## src/rtl/spike_collector_if.sv

```systemverilog
// spike_collector_if: request/ack lines, window control and result bus between the spike collector and its host.
interface spike_collector_if #(
   parameter int NEURONS = 2,
   parameter int CNT_W   = 8
);
   logic [NEURONS-1:0]         req;
   logic [NEURONS-1:0]         ack;
   logic                       start;
   logic                       busy;
   logic                       result_valid;
   logic [$clog2(NEURONS)-1:0] winner;
   logic [NEURONS*CNT_W-1:0]   counts;
   modport master (output req, start, input ack, busy, result_valid, winner, counts);
   modport slave  (input req, start, output ack, busy, result_valid, winner, counts);
endinterface

```

## src/rtl/spike_collector.sv

```systemverilog
// spike_collector: closes 4-phase handshakes, counts spikes per neuron over a window and reports the winner.
// SPIKE_COLLECTOR_SYNC_EN adds a 2-flop synchronizer on every req line.
module spike_collector #(
   parameter int NEURONS   = 2,
   parameter int CNT_W     = 8,
   parameter int WINDOW    = 100,
   parameter int ACK_DELAY = 2
) (
   input logic              clk,
   input logic              rst,
   spike_collector_if.slave sc_io
);
   localparam int WW = $clog2(NEURONS);
   localparam int TW = $clog2(WINDOW + 1);
   localparam int DW = ACK_DELAY > 0 ? $clog2(ACK_DELAY + 1) : 1;
   typedef enum logic [1:0] {IDLE, WAIT, ACK} hs_t;
   hs_t              st_q  [NEURONS];
   logic [DW-1:0]    dly_q [NEURONS];
   logic [CNT_W-1:0] cnt_q [NEURONS];
   logic [CNT_W-1:0] cnt_d [NEURONS];
   logic [CNT_W-1:0] best;
   logic [NEURONS-1:0] sreq, spk, ack_q;
   logic [TW-1:0] tmr_q, tmr_d;
   logic busy_q, busy_d, rv_q, rv_d;
   logic [WW-1:0] win_q, win_d;
`ifdef SPIKE_COLLECTOR_SYNC_EN
   logic [NEURONS-1:0] s1_q, s2_q;
   always_ff @(posedge clk)
      if (rst) begin
         s1_q <= '0;
         s2_q <= '0;
      end else begin
         s1_q <= sc_io.req;
         s2_q <= s1_q;
      end
   assign sreq = s2_q;
`else
   assign sreq = sc_io.req;
`endif
   // Timer is preloaded with ACK_DELAY-1 so ack rises ACK_DELAY cycles after the first sreq cycle.
   always_ff @(posedge clk)
      for (int i = 0; i < NEURONS; i++)
         if (rst) begin
            st_q[i]  <= IDLE;
            dly_q[i] <= '0;
            ack_q[i] <= 1'b0;
         end else
            case (st_q[i])
               IDLE: if (sreq[i]) begin
                  st_q[i]  <= ACK_DELAY == 0 ? ACK : WAIT;
                  ack_q[i] <= ACK_DELAY == 0;
                  dly_q[i] <= DW'(ACK_DELAY > 0 ? ACK_DELAY - 1 : 0);
               end
               WAIT: if (dly_q[i] == '0) begin
                  st_q[i]  <= ACK;
                  ack_q[i] <= 1'b1;
               end else
                  dly_q[i] <= dly_q[i] - DW'(1);
               ACK: if (!sreq[i]) begin
                  st_q[i]  <= IDLE;
                  ack_q[i] <= 1'b0;
               end
               default: st_q[i] <= IDLE;
            endcase
   always_comb begin
      win_d = '0;
      best  = '0;
      spk   = '0;
      for (int i = 0; i < NEURONS; i++) begin
         spk[i]   = (st_q[i] == WAIT && dly_q[i] == '0) || (ACK_DELAY == 0 && st_q[i] == IDLE && sreq[i]);
         cnt_d[i] = sc_io.start ? '0 : (spk[i] && busy_q && cnt_q[i] != '1) ? cnt_q[i] + CNT_W'(1) : cnt_q[i];
         if (i == 0 || cnt_d[i] > best) begin
            best  = cnt_d[i];
            win_d = WW'(i);
         end
      end
   end
   assign busy_d = sc_io.start || (busy_q && tmr_q != '0);
   assign tmr_d  = sc_io.start ? TW'(WINDOW - 1) : (busy_q && tmr_q != '0) ? tmr_q - TW'(1) : tmr_q;
   assign rv_d   = busy_q && tmr_q == '0 && !sc_io.start;
   always_ff @(posedge clk)
      if (rst) begin
         busy_q <= 1'b0;
         tmr_q  <= '0;
         rv_q   <= 1'b0;
         win_q  <= '0;
         for (int i = 0; i < NEURONS; i++) cnt_q[i] <= '0;
      end else begin
         busy_q <= busy_d;
         tmr_q  <= tmr_d;
         rv_q   <= rv_d;
         win_q  <= rv_d ? win_d : win_q;
         for (int i = 0; i < NEURONS; i++) cnt_q[i] <= cnt_d[i];
      end
   assign sc_io.ack          = ack_q;
   assign sc_io.busy         = busy_q;
   assign sc_io.result_valid = rv_q;
   assign sc_io.winner       = win_q;
   for (genvar g = 0; g < NEURONS; g++) begin : g_cnt
      assign sc_io.counts[g*CNT_W +: CNT_W] = cnt_q[g];
   end
endmodule

```

## src/flat_wrapper.sv

```systemverilog
// flat-port wrapper written by rule: the top's interface ports become plain ports
module spike_collector_flat 
#(
   parameter int NEURONS   = 2,
   parameter int CNT_W     = 8,
   parameter int WINDOW    = 100,
   parameter int ACK_DELAY = 2
)
  (clk, rst, sc_io_req, sc_io_start, sc_io_ack, sc_io_busy, sc_io_result_valid, sc_io_winner, sc_io_counts);
  spike_collector_if #(.NEURONS(NEURONS), .CNT_W(CNT_W)) sc_io_i ();
  input logic clk;
  input logic rst;
  input wire logic [$bits(sc_io_i.req)-1:0] sc_io_req;
  input wire logic [$bits(sc_io_i.start)-1:0] sc_io_start;
  output wire logic [$bits(sc_io_i.ack)-1:0] sc_io_ack;
  output wire logic [$bits(sc_io_i.busy)-1:0] sc_io_busy;
  output wire logic [$bits(sc_io_i.result_valid)-1:0] sc_io_result_valid;
  output wire logic [$bits(sc_io_i.winner)-1:0] sc_io_winner;
  output wire logic [$bits(sc_io_i.counts)-1:0] sc_io_counts;
  assign sc_io_i.req = sc_io_req;
  assign sc_io_i.start = sc_io_start;
  assign sc_io_ack = sc_io_i.ack;
  assign sc_io_busy = sc_io_i.busy;
  assign sc_io_result_valid = sc_io_i.result_valid;
  assign sc_io_winner = sc_io_i.winner;
  assign sc_io_counts = sc_io_i.counts;
  spike_collector #(.NEURONS(NEURONS), .CNT_W(CNT_W), .WINDOW(WINDOW), .ACK_DELAY(ACK_DELAY)) u_core (.clk(clk), .rst(rst), .sc_io(sc_io_i));
endmodule
```

## config.mk

```make
export PLATFORM = ihp-sg13g2
export DESIGN_NAME = spike_collector_flat
export DESIGN_NICKNAME = d
export VERILOG_FILES = /design/src/rtl/spike_collector_if.sv /design/src/rtl/spike_collector.sv /design/src/flat_wrapper.sv
export SDC_FILE = /design/constraint.sdc
export NUM_CORES = 1
export LEC_CHECK = 0
export ABC_AREA = 1
export BUFFER_PORTS_ARGS = -buffer_cell sg13g2_buf_2
export CAP_MARGIN = 20
export CORE_ASPECT_RATIO = 0.6
export CORE_UTILIZATION = 51
export DETAILED_ROUTE_END_ITERATION = 8
export GPL_TIMING_DRIVEN = 0
export HOLD_SLACK_MARGIN = 0.02
export PLACE_DENSITY = 0.77
export SYNTH_ARGS = -nofsm -noshare
export SYNTH_HDL_FRONTEND = slang
export SYNTH_SLANG_ARGS = --single-unit
export TNS_END_PERCENT = 10
```

## constraint.sdc

```tcl
create_clock -name clk -period 2.5 [get_ports clk]
set_input_delay 0.375 -clock clk [delete_from_list [all_inputs] [get_ports clk]]
set_output_delay 0.375 -clock clk [all_outputs]
set_load 0.02 [all_outputs]
```

## ihp-sg13g2_excerpts/config.mk

```make
# From ihp-sg13g2/config.mk (excerpt)
# The design's config.mk overrides what is set with ?=.
export DONT_USE_CELLS += \
sg13g2_lgcp_1 \
sg13g2_sighold \
sg13g2_slgcp_1 \
sg13g2_dfrbp_2
export CORE_MARGIN ?= 17.5
export PLACE_DENSITY ?= 0.65
export MIN_ROUTING_LAYER    ?= Metal2
export MAX_ROUTING_LAYER    ?= Metal5
```

## ihp-sg13g2_excerpts/tech.lef

```lef
# From ihp-sg13g2/lef/sg13g2_tech.lef (excerpt)
LAYER Metal2
  TYPE ROUTING ;
  DIRECTION VERTICAL ;
  PITCH 0.48 ;
  WIDTH 0.20 ;
END Metal2
LAYER Metal3
  TYPE ROUTING ;
  DIRECTION HORIZONTAL ;
  PITCH 0.42 ;
  WIDTH 0.20 ;
END Metal3
LAYER Metal4
  TYPE ROUTING ;
  DIRECTION VERTICAL ;
  PITCH 0.48 ;
  WIDTH 0.20 ;
END Metal4
LAYER Metal5
  TYPE ROUTING ;
  DIRECTION HORIZONTAL ;
  PITCH 0.42 ;
  WIDTH 0.20 ;
END Metal5
# From ihp-sg13g2/lef/sg13g2_stdcell.lef (excerpt)
SITE CoreSite
  CLASS CORE ;
  SIZE 0.48 BY 3.78 ;
END CoreSite
```

## ihp-sg13g2_excerpts/setRC.tcl

```tcl
# From ihp-sg13g2/setRC.tcl (excerpt)
# kohm/um and pF/um, for estimates until the routed wires are extracted.
set_layer_rc -layer Metal2 -resistance 2.53519E-03 -capacitance 1.69121E-04
set_layer_rc -layer Metal3 -resistance 1.54329E-03 -capacitance 1.82832E-04
set_layer_rc -layer Metal4 -resistance 6.31424E-04 -capacitance 1.66454E-04
set_layer_rc -layer Metal5 -resistance 6.84051E-04 -capacitance 8.57431E-05
set_wire_rc -signal -resistance 2.07259E-03 -capacitance 1.73072E-04
set_wire_rc -clock -resistance 2.48603E-03 -capacitance 1.44812E-04
```

## ihp-sg13g2_excerpts/cells.lib

```liberty
/* Excerpt of the cell library that the flow read, with its values unchanged. Cells: for some kinds
   of gate, the type with the most instances after synthesis (run 1). Some cells of the worst setup
   path after synthesis (run 1) are included. Some of that path's arcs have their delay table, with
   only the index points near the path's slews and loads. The other tables are samples, cut to their
   first index points. Other cells, attributes and tables are omitted. */
/* ihp-sg13g2/lib/sg13g2_stdcell_typ_1p20V_25C.lib */
library (sg13g2_stdcell_typ_1p20V_25C) {
  delay_model : table_lookup;
  capacitive_load_unit (1,pf);
  leakage_power_unit : "1pW";
  time_unit : "1ns";
  voltage_unit : "1V";
  nom_temperature : 25;
  nom_voltage : 1.2;
  operating_conditions (sg13g2_stdcell_typ_1p20V_25C) {
    process : 1;
    temperature : 25;
    voltage : 1.2;
  }
  power_lut_template (POWER_7x7ds1) {
    variable_1 : input_transition_time;
    variable_2 : total_output_net_capacitance;
  }
  lu_table_template (TIMING_DELAY_7x7ds1) {
    variable_1 : input_net_transition;
    variable_2 : total_output_net_capacitance;
  }
  power_lut_template (passive_POWER_7x1ds1) {
    variable_1 : input_transition_time;
  }
  cell (sg13g2_a21oi_2) {
    area : 14.5152;
    pin (Y) {
      direction : "output";
      function : "!((A1*A2)+B1)";
      timing () {
        related_pin : "A1";
        timing_sense : negative_unate;
        timing_type : combinational;
        cell_rise (TIMING_DELAY_7x7ds1) {
          index_1 ("0.0186, 0.0966");
          index_2 ("0.001, 0.0468, 0.078");
          values ( \
            "0.0426892, 0.17852, 0.269002", \
            "0.0672979, 0.210893, 0.301835" \
          );
        }
      }
    }
    pin (A1) {
      direction : "input";
      capacitance : 0.00581304;
      rise_capacitance : 0.00575811;
      fall_capacitance : 0.00586796;
    }
    pin (A2) {
      direction : "input";
      capacitance : 0.00608028;
      rise_capacitance : 0.00617136;
      fall_capacitance : 0.0059892;
    }
    pin (B1) {
      direction : "input";
      capacitance : 0.00564011;
      rise_capacitance : 0.00578165;
      fall_capacitance : 0.00549856;
    }
  }
  cell (sg13g2_dfrbpq_1) {
    area : 48.9888;
    cell_leakage_power : 510.516;
    pin (Q) {
      direction : "output";
      function : "IQ";
    }
    pin (CLK) {
      direction : "input";
      capacitance : 0.00276968;
      rise_capacitance : 0.00296935;
      fall_capacitance : 0.00253673;
      internal_power () {
        rise_power (passive_POWER_7x1ds1) {
          index_1 ("0.0186, 0.0966, 0.174");
          values ( \
            "0.0110468, 0.0106605, 0.0106869" \
          );
        }
      }
    }
    pin (D) {
      direction : "input";
      capacitance : 0.00141962;
      rise_capacitance : 0.00140953;
      fall_capacitance : 0.00142972;
    }
    pin (RESET_B) {
      direction : "input";
      capacitance : 0.00508666;
      rise_capacitance : 0.00509659;
      fall_capacitance : 0.00507838;
    }
    ff (IQ,IQN) {
      clear : "RESET_B'";
      clocked_on : "CLK";
      next_state : "D";
    }
  }
  cell (sg13g2_inv_1) {
    area : 5.4432;
    cell_leakage_power : 63.0032;
    pin (Y) {
      direction : "output";
      function : "!(A)";
      timing () {
        related_pin : "A";
        timing_sense : negative_unate;
        timing_type : combinational;
        cell_fall (TIMING_DELAY_7x7ds1) {
          index_1 ("0.0966, 0.174");
          index_2 ("0.001, 0.0234, 0.039");
          values ( \
            "0.0396842, 0.11785, 0.155482", \
            "0.0504068, 0.151895, 0.196172" \
          );
        }
      }
    }
    pin (A) {
      direction : "input";
      capacitance : 0.00286745;
      rise_capacitance : 0.0029192;
      fall_capacitance : 0.00281571;
    }
  }
  cell (sg13g2_nand2_1) {
    area : 7.2576;
    cell_leakage_power : 81.2456;
    pin (Y) {
      direction : "output";
      function : "!(A*B)";
      internal_power () {
        related_pin : "B";
        rise_power (POWER_7x7ds1) {
          index_1 ("0.0186, 0.0966, 0.174");
          index_2 ("0.001, 0.0234");
          values ( \
            "0.00191815, 0.00206323", \
            "0.00176814, 0.00192937", \
            "0.00188254, 0.00186873" \
          );
        }
      }
    }
    pin (A) {
      direction : "input";
      capacitance : 0.00288593;
      rise_capacitance : 0.00292764;
      fall_capacitance : 0.00284422;
    }
    pin (B) {
      direction : "input";
      capacitance : 0.00297812;
      rise_capacitance : 0.00309603;
      fall_capacitance : 0.0028602;
    }
  }
  cell (sg13g2_nand2_2) {
    area : 10.8864;
    pin (Y) {
      direction : "output";
      function : "!(A*B)";
      timing () {
        related_pin : "B";
        timing_sense : negative_unate;
        timing_type : combinational;
        cell_fall (TIMING_DELAY_7x7ds1) {
          index_1 ("0.0186, 0.0966");
          index_2 ("0.001, 0.0468");
          values ( \
            "0.0335398, 0.133185", \
            "0.0573555, 0.170153" \
          );
        }
      }
    }
    pin (A) {
      direction : "input";
      capacitance : 0.00559162;
      rise_capacitance : 0.00568422;
      fall_capacitance : 0.00549903;
    }
    pin (B) {
      direction : "input";
      capacitance : 0.00571313;
      rise_capacitance : 0.00595231;
      fall_capacitance : 0.00547395;
    }
  }
  cell (sg13g2_nor2_1) {
    area : 7.2576;
    cell_leakage_power : 82.9235;
    pin (Y) {
      direction : "output";
      function : "!(A+B)";
    }
    pin (A) {
      direction : "input";
      capacitance : 0.00304068;
      rise_capacitance : 0.00301218;
      fall_capacitance : 0.00306918;
    }
    pin (B) {
      direction : "input";
      capacitance : 0.00291906;
      rise_capacitance : 0.00299277;
      fall_capacitance : 0.00284534;
    }
  }
  cell (sg13g2_nor3_2) {
    area : 16.3296;
    pin (Y) {
      direction : "output";
      function : "!(A+B+C)";
      timing () {
        related_pin : "B";
        timing_sense : negative_unate;
        timing_type : combinational;
        cell_rise (TIMING_DELAY_7x7ds1) {
          index_1 ("0.0186, 0.0966");
          index_2 ("0.001, 0.0468");
          values ( \
            "0.0646975, 0.269395", \
            "0.0892436, 0.298488" \
          );
        }
      }
    }
    pin (A) {
      direction : "input";
      capacitance : 0.00575969;
      rise_capacitance : 0.00569391;
      fall_capacitance : 0.00582547;
    }
    pin (B) {
      direction : "input";
      capacitance : 0.0057518;
      rise_capacitance : 0.00575015;
      fall_capacitance : 0.00575344;
    }
    pin (C) {
      direction : "input";
      capacitance : 0.00557185;
      rise_capacitance : 0.00574315;
      fall_capacitance : 0.00540054;
    }
  }
}
```

# After elaboration in Yosys (flattened, before gate mapping)
# Memory sizes are Yosys's and may differ from the RTL's.
# Index checks and enable logic that the tools add are counted.
[totals]
register_bits = 12
memories = 3
out_inout_bits = 21
ramBits = 24
[memory_table]
columns = ["name", "depth", "width", "read_ports", "rd_clocked_by_memory_dff", "wr", "line_no", "rtl"]
rows = [
  ["u_core.cnt_q", 2, 8, 2, 0, 2, "spike_collector.sv:19", "logic [CNT_W-1:0] cnt_q [NEURONS];"],
  ["u_core.dly_q", 2, 2, 2, 0, 2, "spike_collector.sv:18", "logic [DW-1:0] dly_q [NEURONS];"],
  ["u_core.st_q", 2, 2, 2, 0, 2, "spike_collector.sv:17", "hs_t st_q [NEURONS];"],
]
[classes]
order_cmp = 1
bitwise = 14
eq_ne = 12
reduce_logical = 25
n_addsub = 5
n_mux = 70
[ops]
columns = ["cell", "n"]
rows = [
  ["1-bit 2-to-1 mux", 48],
  ["8-bit 2-to-1 mux", 6],
  ["2-bit 2-to-1 mux", 12],
  ["8-bit by 1-bit adder with 8-bit output (second input constant)", 2],
  ["8-bit inequality test (second input constant)", 2],
  ["7-bit 2-to-1 mux", 2],
  ["1-bit OR", 14],
  ["2-bit inequality test (second input constant)", 5],
  ["1-bit logical AND", 9],
  ["8-bit greater-than comparator", 1],
  ["2-bit logical NOT", 4],
  ["4-bit AND reduction", 2],
  ["7-bit logical NOT", 1],
  ["7-bit nonzero test", 1],
  ["7-bit by 1-bit subtractor with 7-bit output (second input constant)", 1],
  ["1-bit one-hot mux with 3 select lines", 2],
  ["3-bit nonzero test", 2],
  ["3-bit OR reduction", 2],
  ["2-bit by 1-bit == test with 1-bit output (second input constant)", 2],
  ["2-bit == test (second input constant)", 2],
  ["2-bit by 1-bit subtractor with 2-bit output (second input constant)", 2],
  ["2-bit by 1-bit inequality test with 1-bit output (second input constant)", 1],
  ["2-bit nonzero test", 1],
  ["2-bit OR reduction", 1],
  ["2 further kinds", 2],
]

# Logic depth before layout (Yosys ltp)
# Gate-level depths: netlist (run 1).
[depth]
ltp_word = 8
depth_mapped = 18
ltp_nobuf = 18

# Worst setup path after synthesis (run 1)
# No wires, ideal clock.
[synth_path]
kind = "register to register"
start = "register u_core.busy_q, in the netlist u_core.sc_io.busy"
end = "register u_core.win_q, in the netlist u_core.sc_io.winner"
n_path_buf = 0
setup_ns = 0.124
synth_period_minus_slack_ns = 1.399
path_slack_ns = 1.101
path_stages_with_launch = 14
t_required_ns = 2.376
t_arrival_ns = 1.275
path_cell_list = "dfrbpq_1 > inv_1 > nor3_2 > nand3_1 > nor2_2 > nand3_1 > and2_1 > nor3_2 > nor2_1 > nor2b_2 > nand2_2 > nand2_2 > nand2_2 > a21oi_2"
[synth_between]
elab_chain_len = 6
word_cells_on_any_way = 12
cone_classes = "order compare: 1; mux: 5; reduce/logical: 6"
[synth_lines]
columns = ["element", "line_no", "rtl"]
rows = [
  ["start: declaration", "spike_collector.sv:24", "logic busy_q, busy_d, rv_q, rv_d;"],
  ["start signal: assignment", "spike_collector.sv:89", "busy_q <= busy_d;"],
  ["1-bit logical AND (2 in series)", "spike_collector.sv:71", "cnt_d[i] = sc_io.start ? '0 : (spk[i] && busy_q && cnt_q[i] != '1) ? cnt_q[i] + CNT_W'(1) : cnt_q[i];"],
  ["8-bit 2-to-1 mux (2 in series)", "spike_collector.sv:71", ""],
  ["8-bit greater-than comparator", "spike_collector.sv:72", "if (i == 0 || cnt_d[i] > best) begin"],
  ["1-bit 2-to-1 mux", "spike_collector.sv:72", ""],
  ["end signal: assignment", "spike_collector.sv:92", "win_q <= rv_d ? win_d : win_q;"],
  ["end: declaration", "spike_collector.sv:25", "logic [WW-1:0] win_q, win_d;"],
]
# Several ways; a longest one is shown, not always the timed one.
# A chain may end at the register's enable or synchronous reset.

# Cells and area after synthesis (run 1), for the excerpt's cell types
[synth_cells_by_type]
columns = ["lib_cell", "n", "area_um2"]
rows = [
  ["nand2_1", 49, 355.6],
  ["nor2_1", 47, 341.1],
  ["dfrbpq_1", 36, 1763.6],
  ["inv_1", 29, 157.9],
  ["nand2_2", 6, 65.3],
  ["nor3_2", 2, 32.7],
  ["a21oi_2", 1, 14.5],
  ["types not in the excerpt (19)", 85, 801.9],
  ["all cells", 255, 3532.6],
]

# Slew, load and delay along the worst setup path after synthesis (run 1)
# No wires, ideal clock.
[synth_launch]
kind = "register to register"
launch_clock_arrival_ns = 0.0000
[synth_arcs]
columns = ["lib_cell", "pins", "edges", "input_slew_ns", "fanout", "load_cap_pF", "cell_delay_ns"]
rows = [
  ["dfrbpq_1", "CLK -> Q", "rise -> rise", 0.0000, 4, 0.0291, 0.2284],
  ["inv_1", "A -> Y", "rise -> fall", 0.1261, 3, 0.0116, 0.0849],
  ["nor3_2", "B -> Y", "fall -> rise", 0.0610, 4, 0.0117, 0.1266],
  ["nand3_1", "A -> Y", "rise -> fall", 0.1141, 3, 0.0112, 0.1424],
  ["nor2_2", "B -> Y", "fall -> rise", 0.1266, 4, 0.0140, 0.1069],
  ["nand3_1", "A -> Y", "rise -> fall", 0.0912, 3, 0.0082, 0.1152],
  ["and2_1", "A -> X", "fall -> fall", 0.1013, 1, 0.0054, 0.1025],
  ["nor3_2", "C -> Y", "fall -> rise", 0.0300, 3, 0.0086, 0.0843],
  ["nor2_1", "B -> Y", "rise -> fall", 0.0918, 1, 0.0055, 0.0570],
  ["nor2b_2", "A -> Y", "fall -> rise", 0.0384, 1, 0.0060, 0.0511],
  ["nand2_2", "B -> Y", "rise -> fall", 0.0461, 1, 0.0055, 0.0522],
  ["nand2_2", "A -> Y", "fall -> rise", 0.0331, 1, 0.0057, 0.0311],
  ["nand2_2", "A -> Y", "rise -> fall", 0.0349, 1, 0.0059, 0.0433],
  ["a21oi_2", "A1 -> Y", "fall -> rise", 0.0368, 1, 0.0014, 0.0497],
]
[synth_path_end]
t_arrival_ns = 1.2754
t_required_ns = 2.3761
path_slack_ns = 1.1006

==> summary.md, run 1 <==
Outcome
* finished, final reports clean — status

STA
* 1.69 ns — Final min period
* 0.00612 ns — clock skew after layout
* false — RSZ-0062 raised after global routing
* 0.277 ns — final hold slack
* 91.8% — worst max-slew margin expressed relative to the limit
* 0 — pins over their fanout limit
* 67.8% — final worst-path cycle share
* 0.590 GHz — Max Freq
* 0 — count of pins over their slew limit
* 0 ns — Setup TNS Final
* 0 — total count of hold-check failures in the final report
* 0.206 ns — slew at the pin with the worst max-slew slack
* 0 — total setup violations reported at the end of the flow

Clock tree
* 9 — clock buffer count from CTS
* 0 — buffers inserted during post-CTS setup optimization
* 36 — clock sinks
* sg13g2_buf_4 — root buffer selected by CTS
* built — clock tree from TritonCTS
* 0.04 ns — clock-pin slew of the registers on the worst-case setup and hold paths
* 2 — CTS Buffer Depth
* 3 — maximum level of the CTS H-tree
* 0.22 ns — clock latency reported for the late side of the worst-skew pair
* 0 — post-cts resize count
* 0 — quantity of hold-fixing buffers added after cts

Place
* 5030 um — total half-perimeter wirelength after legalization and detailed placement
* 0.471 — final weighted congestion of routability-driven global placement
* 24 — count of port buffers added during placement

Synthesis
* sg13g2_nand2_1 — most used standard cell by instance count after synthesis
* 3530 um2 — Post-Syn Area
* 36 — number of synthesized register bits
* sg13g2_dfrbpq_1, sg13g2_nand2_1, sg13g2_nor2_1 — top area cells in the synthesized netlist
* 255 — post-synthesis cell count
* 26 — count of distinct cell types in the synthesized netlist
* 49.9% — sequential area share after synthesis
* sg13g2_dfrbpq_1 — post-synth top area cell
* 49.9% — fraction of post-synthesis cell area in the top cell type by area
* 13.9 um2 — mean instance size in the synthesized netlist
* sg13g2_nand2_1, sg13g2_nor2_1, sg13g2_dfrbpq_1 — Post-synth top cells
* 1 — Yosys warning total
* sg13g2_dfrbpq_1 — leading register cell type out of synthesis

GRT
* 0 — overflow left after global routing
* 0 — number of antenna violations at the first check in global routing
* 10,400 um — wire length of the first global-routing pass
* 6.79% — total track usage
* 1,806 — via count of the first global-routing pass
* 9 — maximum number of pins on one net before global-route repair

Critical path
* 2.60 ns — Crit path required time
* u_core.st_q[0][1] — Worst R2R Start
* reg2reg — WS Path Type
* 16 — Worst Reg-to-Reg Cells
* 0.81 ns — worst reg2reg setup slack
* flop — startpoint class of the critical path
* u_core.sc_io.winner — Crit Reg-Reg Endpoint
* 5 — largest fanout on the critical path
* u_core.st_q[0][1] — start point of the critical path
* flop — CP endpoint kind
* 1.79 ns — endpoint arrival time on the critical path
* u_core.sc_io.winner — Critical path destination

Floorplan
* 54.6% — Starting Density
* 6470 um2 — core area
* 14,200 um2 — overall die area
* 0 — Tap Count
* 16 — site row count
* 142 um — horizontal die dimension
* 26 — number of ports placed on the die boundary
* 99.5 um — y dimension of the die

Route
* 5.17 — Via density
* 74 — initial drt markers
* 18.8 um — average wire per standard cell
* 6 — detailed-routing iteration count for the pre-antenna-repair pass
* 0 — DRC violations left
* 6240 um — total length of routed wires
* 0 — antenna-violating nets left
* 1,721 — number of vias in the routed layout

Min path
* u_core.dly_q[1][1] — Worst Min Path Start
* 2 — hold path cells
* reg2reg — class of the most critical hold timing path

Pwr
* 4.92 mV — peak supply drop
* 156 nW — leakage power
* 1.17 mW — total power
* 278 nW/um2 — total power per unit cell area

Final layout
* 0 — number of diodes added for antenna fixing
* 1550 um2 — total area of multi-input combinational cells
* 64.9% — utilization of the core after routing
* 1760 um2 — sequential cell area
* 14.7% — share of layout cells above drive strength 1
* 336 — number of nets in the layout
* 18.9% — Synth-to-Final Area Change
* 353 — Layout fillers

Run
* 0 — total of max-cap violations

## critical path: stages, from the launching register on
cell and delay, ns:
sg13g2_dfrbpq_1 0.22, sg13g2_nor2_1 0.10, sg13g2_nand3_1 0.17, sg13g2_nor2b_1 0.16
sg13g2_nand2_2 0.10, sg13g2_nor2_2 0.10, sg13g2_nand2_2 0.09, sg13g2_nor2b_1 0.10
sg13g2_nor2_1 0.05, sg13g2_nor2_1 0.09, sg13g2_inv_1 0.06, sg13g2_a21oi_1 0.08
sg13g2_nand2_1 0.08, sg13g2_nand2_2 0.04, sg13g2_nand2_2 0.04, sg13g2_nand2_2 0.04
sg13g2_a21oi_2 0.05
## flip-flops by register name, summed over array words and instances, names as in the netlist
| name | count |
|---|---|
| u_core.sc_io.result_valid | 1 |
| u_core.tmr_q | 7 |
| u_core.dly_q | 4 |
| u_core.sc_io.ack | 2 |
| u_core.sc_io.busy | 1 |
| u_core.cnt_q | 16 |
| u_core.st_q | 4 |
| u_core.sc_io.winner | 1 |
## how the worst min path moves through the flow
stage	to	slack [ns]
floorplan	u_core.dly_q[1][1]	0.25
global placement	u_core.dly_q[1][1]	0.27
detailed placement	u_core.dly_q[1][1]	0.27
CTS	u_core.dly_q[1][1]	0.28
global route	u_core.st_q[0][0]	0.29
finish	u_core.dly_q[1][1]	0.28
## layer usage
| layer | wire [um] | share of wire (%) | up-vias | track usage [%] |
|---|---|---|---|---|
| Metal5 | 0 | 0 | - | 0 |
| Metal4 | 68 | 1.1 | 0 | 0 |
| Metal3 | 3290 | 53 | 19 | 12.7 |
| Metal2 | 2880 | 46 | 753 | 14.6 |
| Metal1 | - | - | 949 | - |
## cell type report
cell class / count / area share, %
repair buffers: 30 / 6.22
multi-input cells: 183 / 37.0
clock inverters: 4 / 0.518
tie cells: 36 / 6.22
plain buffers: 5 / 1.04
clock buffers: 9 / 3.11
flip-flops and latches: 36 / 42.0
inverters: 30 / 3.93
## cell families after synthesis
family          synth area share (%)
simple gates                    36.1
buf+inv                         5.91
flops                           49.9
other cells                    0.205
compound gates                  7.45
xor+xnor                       0.411
## placed cells by master (no fill, tap or decap), drive strengths merged
master / synthesis / final
xnor2: 1 / 1
dfrbpq: 36 / 36
nand2b: 6 / 6
nor3: 7 / 7
tiehi: 1 / 36
nand4: 2 / 2
nor4: 1 / 1
inv: 30 / 34
o21ai: 9 / 9
a21oi: 17 / 17
nor2b: 9 / 9
nand2: 55 / 55
nor2: 51 / 51
nand3b: 3 / 3
or2: 1 / 1
nand3: 15 / 15
buf: 5 / 44
and2: 4 / 4
a22oi: 2 / 2
## where the power goes
| part | internal, mW | switching (mW) |
|---|---|---|
| combinational | 0.0257 | 0.0521 |
| clock | 0.137 | 0.136 |
| sequential | 0.806 | 0.0127 |
## per-stage QoR
| step | cells | cell area, um2 | setup WS (ns) |
|---|---|---|---|
| 3_5_place_dp | 320 | 4050 | 0.806 |
| 3_3_place_gp | 314 | 4000 | 0.875 |
| 2_1_floorplan | 290 | 3790 | 1.10 |
| 4_1_cts | 333 | 4200 | 0.811 |
| 5_1_grt | 333 | 4200 | 0.615 |
| 6_report | 333 | 4200 | 0.806 |
Note: power is estimated with default switching activity, not from simulation.
==> inputs of run 2 (changes only) <==
==> constraint.sdc (replaced) <==
create_clock -name clk -period 1.7 [get_ports clk]
set_input_delay 0.255 -clock clk [delete_from_list [all_inputs] [get_ports clk]]
set_output_delay 0.255 -clock clk [all_outputs]
set_load 0.02 [all_outputs]
==> summary.md, run 2 (synthesized netlist as in run 1, its figures left out) <==
Floorplan
* 6470 um2 — core area, unchanged
* 26 — number of ports placed on the die boundary, unchanged
* 14,200 um2 — overall die area, unchanged
* 54.6% — Starting Density, unchanged
* 99.5 um — y dimension of the die, unchanged
* 0 — Tap Count, unchanged
* 142 um — horizontal die dimension, unchanged
* 16 — site row count, unchanged

STA
* 0.0953 ns — final worst-path setup slack, -0.711 ns
* 0.183 ns — final hold slack, -0.0949 ns
* 0 — total setup violations reported at the end of the flow, unchanged
* 0 — count of pins over their slew limit, unchanged
* 0 ns — Setup TNS Final, unchanged
* 0.207 ns — slew at the pin with the worst max-slew slack, +0.00129 ns
* 0.00716 ns — clock skew after layout, +0.00104 ns
* 91.7% — worst max-slew margin expressed relative to the limit, about the same
* 94.4% — final worst-path cycle share, +27 points
* 0.623 GHz — Max Freq, +5.6%
* 0 — pins over their fanout limit, unchanged
* 1.60 ns — Final min period, -0.0891 ns
* 0 — total count of hold-check failures in the final report, unchanged

GRT
* 0% — Metal4 track utilization from global routing, unchanged
* 10,400 um — wire length of the first global-routing pass, unchanged
* 1,806 — via count of the first global-routing pass, unchanged
* 0 — number of antenna violations at the first check in global routing, unchanged
* 12.7% — global-route Metal3 utilization, unchanged
* Metal2 — most congested layer reported by global routing
* 9 — maximum number of pins on one net before global-route repair, unchanged
* 6.79% — total track usage, unchanged
* 0 — overflow left after global routing, unchanged
* 14.6% — Metal2 capacity usage during global routing, unchanged

Place
* 24 — count of port buffers added during placement, unchanged
* 0.471 — final weighted congestion of routability-driven global placement, unchanged
* 5030 um — total half-perimeter wirelength after legalization and detailed placement, unchanged
* 0.0248 ns — DP Worst Slack, -0.781 ns
* 4050 um2 — cell area reported after detailed placement, unchanged
* 320 — placed cell count, unchanged

Clock tree
* 2 — CTS Buffer Depth, unchanged
* 3 — maximum level of the CTS H-tree, unchanged
* 0.23 ns — clock latency reported for the late side of the worst-skew pair, about the same
* sg13g2_buf_4 — root buffer selected by CTS
* 0.04 ns — clock-pin slew of the registers on the worst-case setup and hold paths, about the same
* 36 — clock sinks, unchanged
* built — clock tree from TritonCTS
* 0 — quantity of hold-fixing buffers added after cts, unchanged
* 9 — clock buffer count from CTS, unchanged

Final layout
* 21.9% — Synth-to-Final Area Change
* u_core.cnt_q — register containing the most flip-flops in the final layout
* 16 — number of flip-flops in the largest register, unchanged
* sg13g2_nand2_1 — most frequent standard cell in the layout excluding fill and tap cells
* 17.2% — share of layout cells above drive strength 1, +2.5 points
* 343 — Layout Cells excl Fill, +3.0%
* 354 — Layout fillers, +0.28%
* 4310 um2 — final standard cell area without fillers, +2.5%
* 0 — number of diodes added for antenna fixing, unchanged
* sg13g2_nand2_1, sg13g2_nor2_1, sg13g2_tiehi, sg13g2_inv_1, sg13g2_dfrbpq_1 — most frequent cells in the layout
* 66.5% — utilization of the core after routing, +1.7 points
* u_core.cnt_q (16), u_core.tmr_q (7) — registers with the most flip-flops
* 346 — number of nets in the layout, +3.0%

Critical path
* flop — startpoint class of the critical path
* 1.70 ns — endpoint arrival time on the critical path, -0.09 ns
* nor2_2, nand2_2, nor3_2, nand3_1, nor2_2, nand3_1, and2_1, nor3_2, buf_1, a22oi_1, nand2_2, nand2_2, a21oi_2 — series of cell instances along the critical path
* 4 — largest fanout on the critical path, -1
* 0.19 ns — maximum cell stage delay along the critical path, -0.03 ns
* flop — CP endpoint kind
* sg13g2_nand2_2 — cell with the most instances on the worst path
* sg13g2_dfrbpq_2 — cell at the slowest stage of the critical path
* reg2reg — WS Path Type
* 13 — Worst Reg-to-Reg Cells, -3
* 1.80 ns — Crit path required time, -0.80 ns

Route
* 1,782 — number of vias in the routed layout, +3.5%
* 6380 um — total length of routed wires, +2.2%
* 75 — initial drt markers, +1.4%
* 0 — antenna-violating nets left, unchanged
* 0 — DRC violations left, unchanged
* 5 — detailed-routing iteration count for the pre-antenna-repair pass, -1
* 18.6 um — average wire per standard cell, -0.77%
* 5.20 — Via density, +0.53%

Min path
* in2reg — class of the most critical hold timing path
* 2 — hold path cells, unchanged

Pwr
* 150 nW — leakage power, -4.1%
* 7.28 mV — peak supply drop, +48%
* 1.72 mW — total power, +48%
* 400 nW/um2 — total power per unit cell area, +44%

Run
* 0 — total of max-cap violations, unchanged

Outcome
* finished, final reports clean — status

## run 2: cell count changes in the layout (fill, tap and decap cells not counted), moves of 3 or more
cell,before,now
sg13g2_nor2_1,47,44
sg13g2_dfrbpq_1,36,33
sg13g2_dfrbpq_2,0,3
sg13g2_buf_1,10,19
sg13g2_nor2_2,4,7
## run 2: layout make-up
| class | instances | area (um2) | area share (%) |
|---|---|---|---|
| buffer | 5 | 43.5 | 1.01 |
| clock buffer | 9 | 131 | 3.03 |
| clock inverter | 4 | 21.8 | 0.505 |
| inverter | 30 | 165 | 3.83 |
| multi-input combinational | 183 | 1570 | 36.6 |
| sequential | 36 | 1770 | 41.1 |
| tie | 36 | 261 | 6.07 |
| timing repair buffer | 40 | 341 | 7.92 |
## run 2: path summary, 6_finish.rpt
path                           start                   to  slack, ns
setup / recovery  u_core.dly_q[1][1]  u_core.sc_io.winner        0.1
hold / removal                   rst    u_core.st_q[0][0]       0.18
setup reg to reg  u_core.dly_q[1][1]  u_core.sc_io.winner        0.1
hold reg to reg   u_core.dly_q[1][1]   u_core.dly_q[1][1]       0.28
## run 2: worst max-delay path, delay by kind of cell (launching register included)
kind | cells | cell delay (ns)
compound gates | 2 | 0.13
flops | 1 | 0.19
buf+inv | 1 | 0.10
simple gates | 10 | 1.06
## run 2: power breakdown
group          internal (mW)  switching, mW  total [mW]
Combinational         0.0403         0.0780       0.118
Clock                  0.201          0.200       0.401
Sequential              1.19         0.0190        1.21
## run 2: metal layers
layer	wire, um	share of wire (%)
Metal2	2910	46
Metal3	3320	52
Metal4	144	2.3
Metal5	0	0
## run 2: repair_timing
| item | 4_1_cts | 5_1_grt |
|---|---|---|
| resized for setup | 0 | 9 |
| hold endpoints to repair | 0 | 0 |
| setup buffers | 0 | 10 |
| endpoints found under the setup margin | 0 | 1 |
==> inputs of run 3 (changes only) <==
--- a/config.mk
+++ b/config.mk
@@ -8,7 +8,6 @@
 export ABC_AREA = 1
 export BUFFER_PORTS_ARGS = -buffer_cell sg13g2_buf_2
 export CAP_MARGIN = 20
-export CORE_ASPECT_RATIO = 0.6
 export CORE_UTILIZATION = 51
 export DETAILED_ROUTE_END_ITERATION = 8
 export GPL_TIMING_DRIVEN = 0
==> summary.md, run 3 (synthesized netlist as in run 1, its figures left out) <==
Outcome
* finished, final reports clean — status

Critical path
* 1.79 ns — Crit path required time, about the same
* nor2_2, nand2_2, nor3_2, nand3_1, nor2_2, nand3_1, and2_1, nor3_2, nor2_2, nor2b_2, nand2_2, nand2_2, nand2_2, a21oi_2 — series of cell instances along the critical path
* u_core.sc_io.winner — Crit Reg-Reg Endpoint
* 14 — Worst Reg-to-Reg Cells, +1
* 0.20 ns — maximum cell stage delay along the critical path, about the same
* reg2reg — WS Path Type
* 4 — largest fanout on the critical path, unchanged
* sg13g2_nand2_2 — cell with the most instances on the worst path
* 1.79 ns — endpoint arrival time on the critical path, +0.09 ns
* sg13g2_nand3_1 — cell at the slowest stage of the critical path
* 0.004 ns — worst reg2reg setup slack, -0.09 ns
* flop — CP endpoint kind
* flop — startpoint class of the critical path
* u_core.dly_q[1][1] — Worst R2R Start

GRT
* 9 — maximum number of pins on one net before global-route repair, unchanged
* 10,300 um — wire length of the first global-routing pass, -1.3%
* 0 — overflow left after global routing, unchanged
* 0 — number of antenna violations at the first check in global routing, unchanged
* 1,796 — via count of the first global-routing pass, -0.55%
* 6.67% — total track usage, -0.12 points

Min path
* 2 — hold path cells, unchanged
* in2reg — class of the most critical hold timing path
* rst — Worst Min Path Start
* u_core.st_q[0][0] — Worst Hold End

Final layout
* 16 — number of flip-flops in the largest register, unchanged
* 0 — number of diodes added for antenna fixing, unchanged
* 22.3% — Synth-to-Final Area Change
* 65.9% — utilization of the core after routing, -0.59 points
* 18.0% — share of layout cells above drive strength 1, +0.82 points
* u_core.cnt_q (16), u_core.tmr_q (7) — registers with the most flip-flops
* 347 — number of nets in the layout, +0.29%
* u_core.cnt_q — register containing the most flip-flops in the final layout
* sg13g2_nand2_1 — most frequent standard cell in the layout excluding fill and tap cells
* sg13g2_nand2_1, sg13g2_nor2_1, sg13g2_tiehi, sg13g2_inv_1, sg13g2_dfrbpq_1 — most frequent cells in the layout

Clock tree
* 36 — clock sinks, unchanged
* 9 — clock buffer count from CTS, unchanged
* 0.22 ns — clock latency reported for the late side of the worst-skew pair, about the same
* 0.04 ns — clock-pin slew of the registers on the worst-case setup and hold paths, about the same
* 0 — quantity of hold-fixing buffers added after cts, unchanged
* sg13g2_buf_4 — root buffer selected by CTS
* 3 — maximum level of the CTS H-tree, unchanged
* 2 — CTS Buffer Depth, unchanged
* built — clock tree from TritonCTS

Pwr
* 22.9% — part of the power in the clock network, -0.3 points
* 1.43 mW — P_int, about the same
* 1.72 mW — total power, -0.47%
* 397 nW/um2 — total power per unit cell area, -0.80%
* 7.0% — share of power burned in combinational logic, about the same
* 16.8% — net switching fraction of the power, -0.43 points
* 0.288 mW — switching pwr, -2.9%
* 2.98 mV — peak supply drop, -59%
* 70.2% — relative contribution of sequential cells to total power, +0.3 points
* 157 nW — leakage power, +4.6%

Route
* 4 — detailed-routing iteration count for the pre-antenna-repair pass, -1
* 67 — initial drt markers, -11%
* 0 — DRC violations left, unchanged
* 18.5 um — average wire per standard cell, -0.60%
* 6360 um — total length of routed wires, -0.31%
* 5.19 — Via density, -0.18%
* 1,784 — number of vias in the routed layout, +0.11%
* 0 — antenna-violating nets left, unchanged

STA
* 0 ns — Setup TNS Final, unchanged
* 0.00433 ns — clock skew after layout, -0.00283 ns
* 0 — total setup violations reported at the end of the flow, unchanged
* true — RSZ-0062 raised after global routing
* 0 — total count of hold-check failures in the final report, unchanged
* 0 — count of pins over their slew limit, unchanged
* 99.8% — final worst-path cycle share, +5.4 points
* 1.70 ns — Final min period, +0.0914 ns
* 0.590 GHz — Max Freq, -5.4%
* 0 — pins over their fanout limit, unchanged
* 0.204 ns — slew at the pin with the worst max-slew slack, -0.00281 ns
* 91.9% — worst max-slew margin expressed relative to the limit, +0.11 points

Run
* 0 — total of max-cap violations, unchanged

Floorplan
* 26 — number of ports placed on the die boundary, unchanged
* 21 — site row count, +5
* 118 um — horizontal die dimension, -17%
* 53.9% — Starting Density, -0.66 points
* 0 — Tap Count, unchanged
* 118 um — y dimension of the die, +19%
* 14,000 um2 — overall die area, -1.3%
* 6550 um2 — core area, +1.2%

Place
* 24 — count of port buffers added during placement, unchanged
* 4910 um — total half-perimeter wirelength after legalization and detailed placement, -2.5%
* 0.480 — final weighted congestion of routability-driven global placement, +2.0%

## run 3: per-layer routing
| metal | vias up | global-route usage [%] | wire length, um |
|---|---|---|---|
| Metal1 | 967 | - | - |
| Metal3 | 35 | 10.6 | 2820 |
| Metal5 | - | 0 | 29 |
| Metal4 | 4 | 0 | 198 |
| Metal2 | 778 | 16.8 | 3320 |
## run 3: power by group through the flow
stage	combinational [mW]	clock (mW)	sequential, mW
2_1_floorplan	0.0770	0	1.22
3_3_place_gp	0.106	0	1.22
3_5_place_dp	0.112	0	1.22
4_1_cts	0.112	0.411	1.20
5_1_grt	0.136	0.453	1.21
6_report	0.119	0.393	1.20
## run 3: worst max-delay path by stage
stage / from / end / slack [ns] / depth (start not counted)
after floorplan: u_core.sc_io.busy / u_core.sc_io.winner / 0.30 / 13
after global placement: u_core.st_q[0][1] / u_core.sc_io.winner / 0.14 / 16
after detailed placement: u_core.st_q[0][1] / u_core.sc_io.winner / 0.08 / 15
after CTS: u_core.st_q[0][1] / u_core.sc_io.winner / 0.07 / 15
after global routing: u_core.dly_q[1][1] / u_core.sc_io.winner / -0.1 / 14
final: u_core.dly_q[1][1] / u_core.sc_io.winner / 0.004 / 14
## run 3: layout make-up
| cell class | count | area, um2 |
|---|---|---|
| inverters | 30 | 165 |
| multi-input cells | 183 | 1590 |
| repair buffers | 41 | 341 |
| clock inverters | 4 | 21.8 |
| flip-flops and latches | 36 | 1770 |
| clock buffers | 9 | 131 |
| plain buffers | 5 | 43.5 |
| fillers | 353 | 2230 |
| tie cells | 36 | 261 |
## run 3: repair_timing
| item | CTS | global route |
|---|---|---|
| gates resized for setup | 0 | 13 |
| setup buffers | 0 | 11 |
| setup endpoints to repair | 0 | 1 |
## run 3: critical path, delay by kind of cell (launching register included)
family	cells	cell delay, ns
AND/OR/NAND/NOR	13	1.31
AO/OA/AOI/OAI	1	0.07
flip-flops	1	0.19
## run 3: per-stage QoR
step | hold WS, ns | setup WS, ns | instances | instance area, um2
CTS | 0.207 | 0.0657 | 333 | 4200
global route | 0.199 | -0.0971 | 344 | 4320
finish | 0.216 | 0.00393 | 344 | 4320
detailed placement | 0.267 | 0.0819 | 320 | 4050
global placement | 0.270 | 0.137 | 314 | 4000
floorplan | 0.255 | 0.301 | 290 | 3790
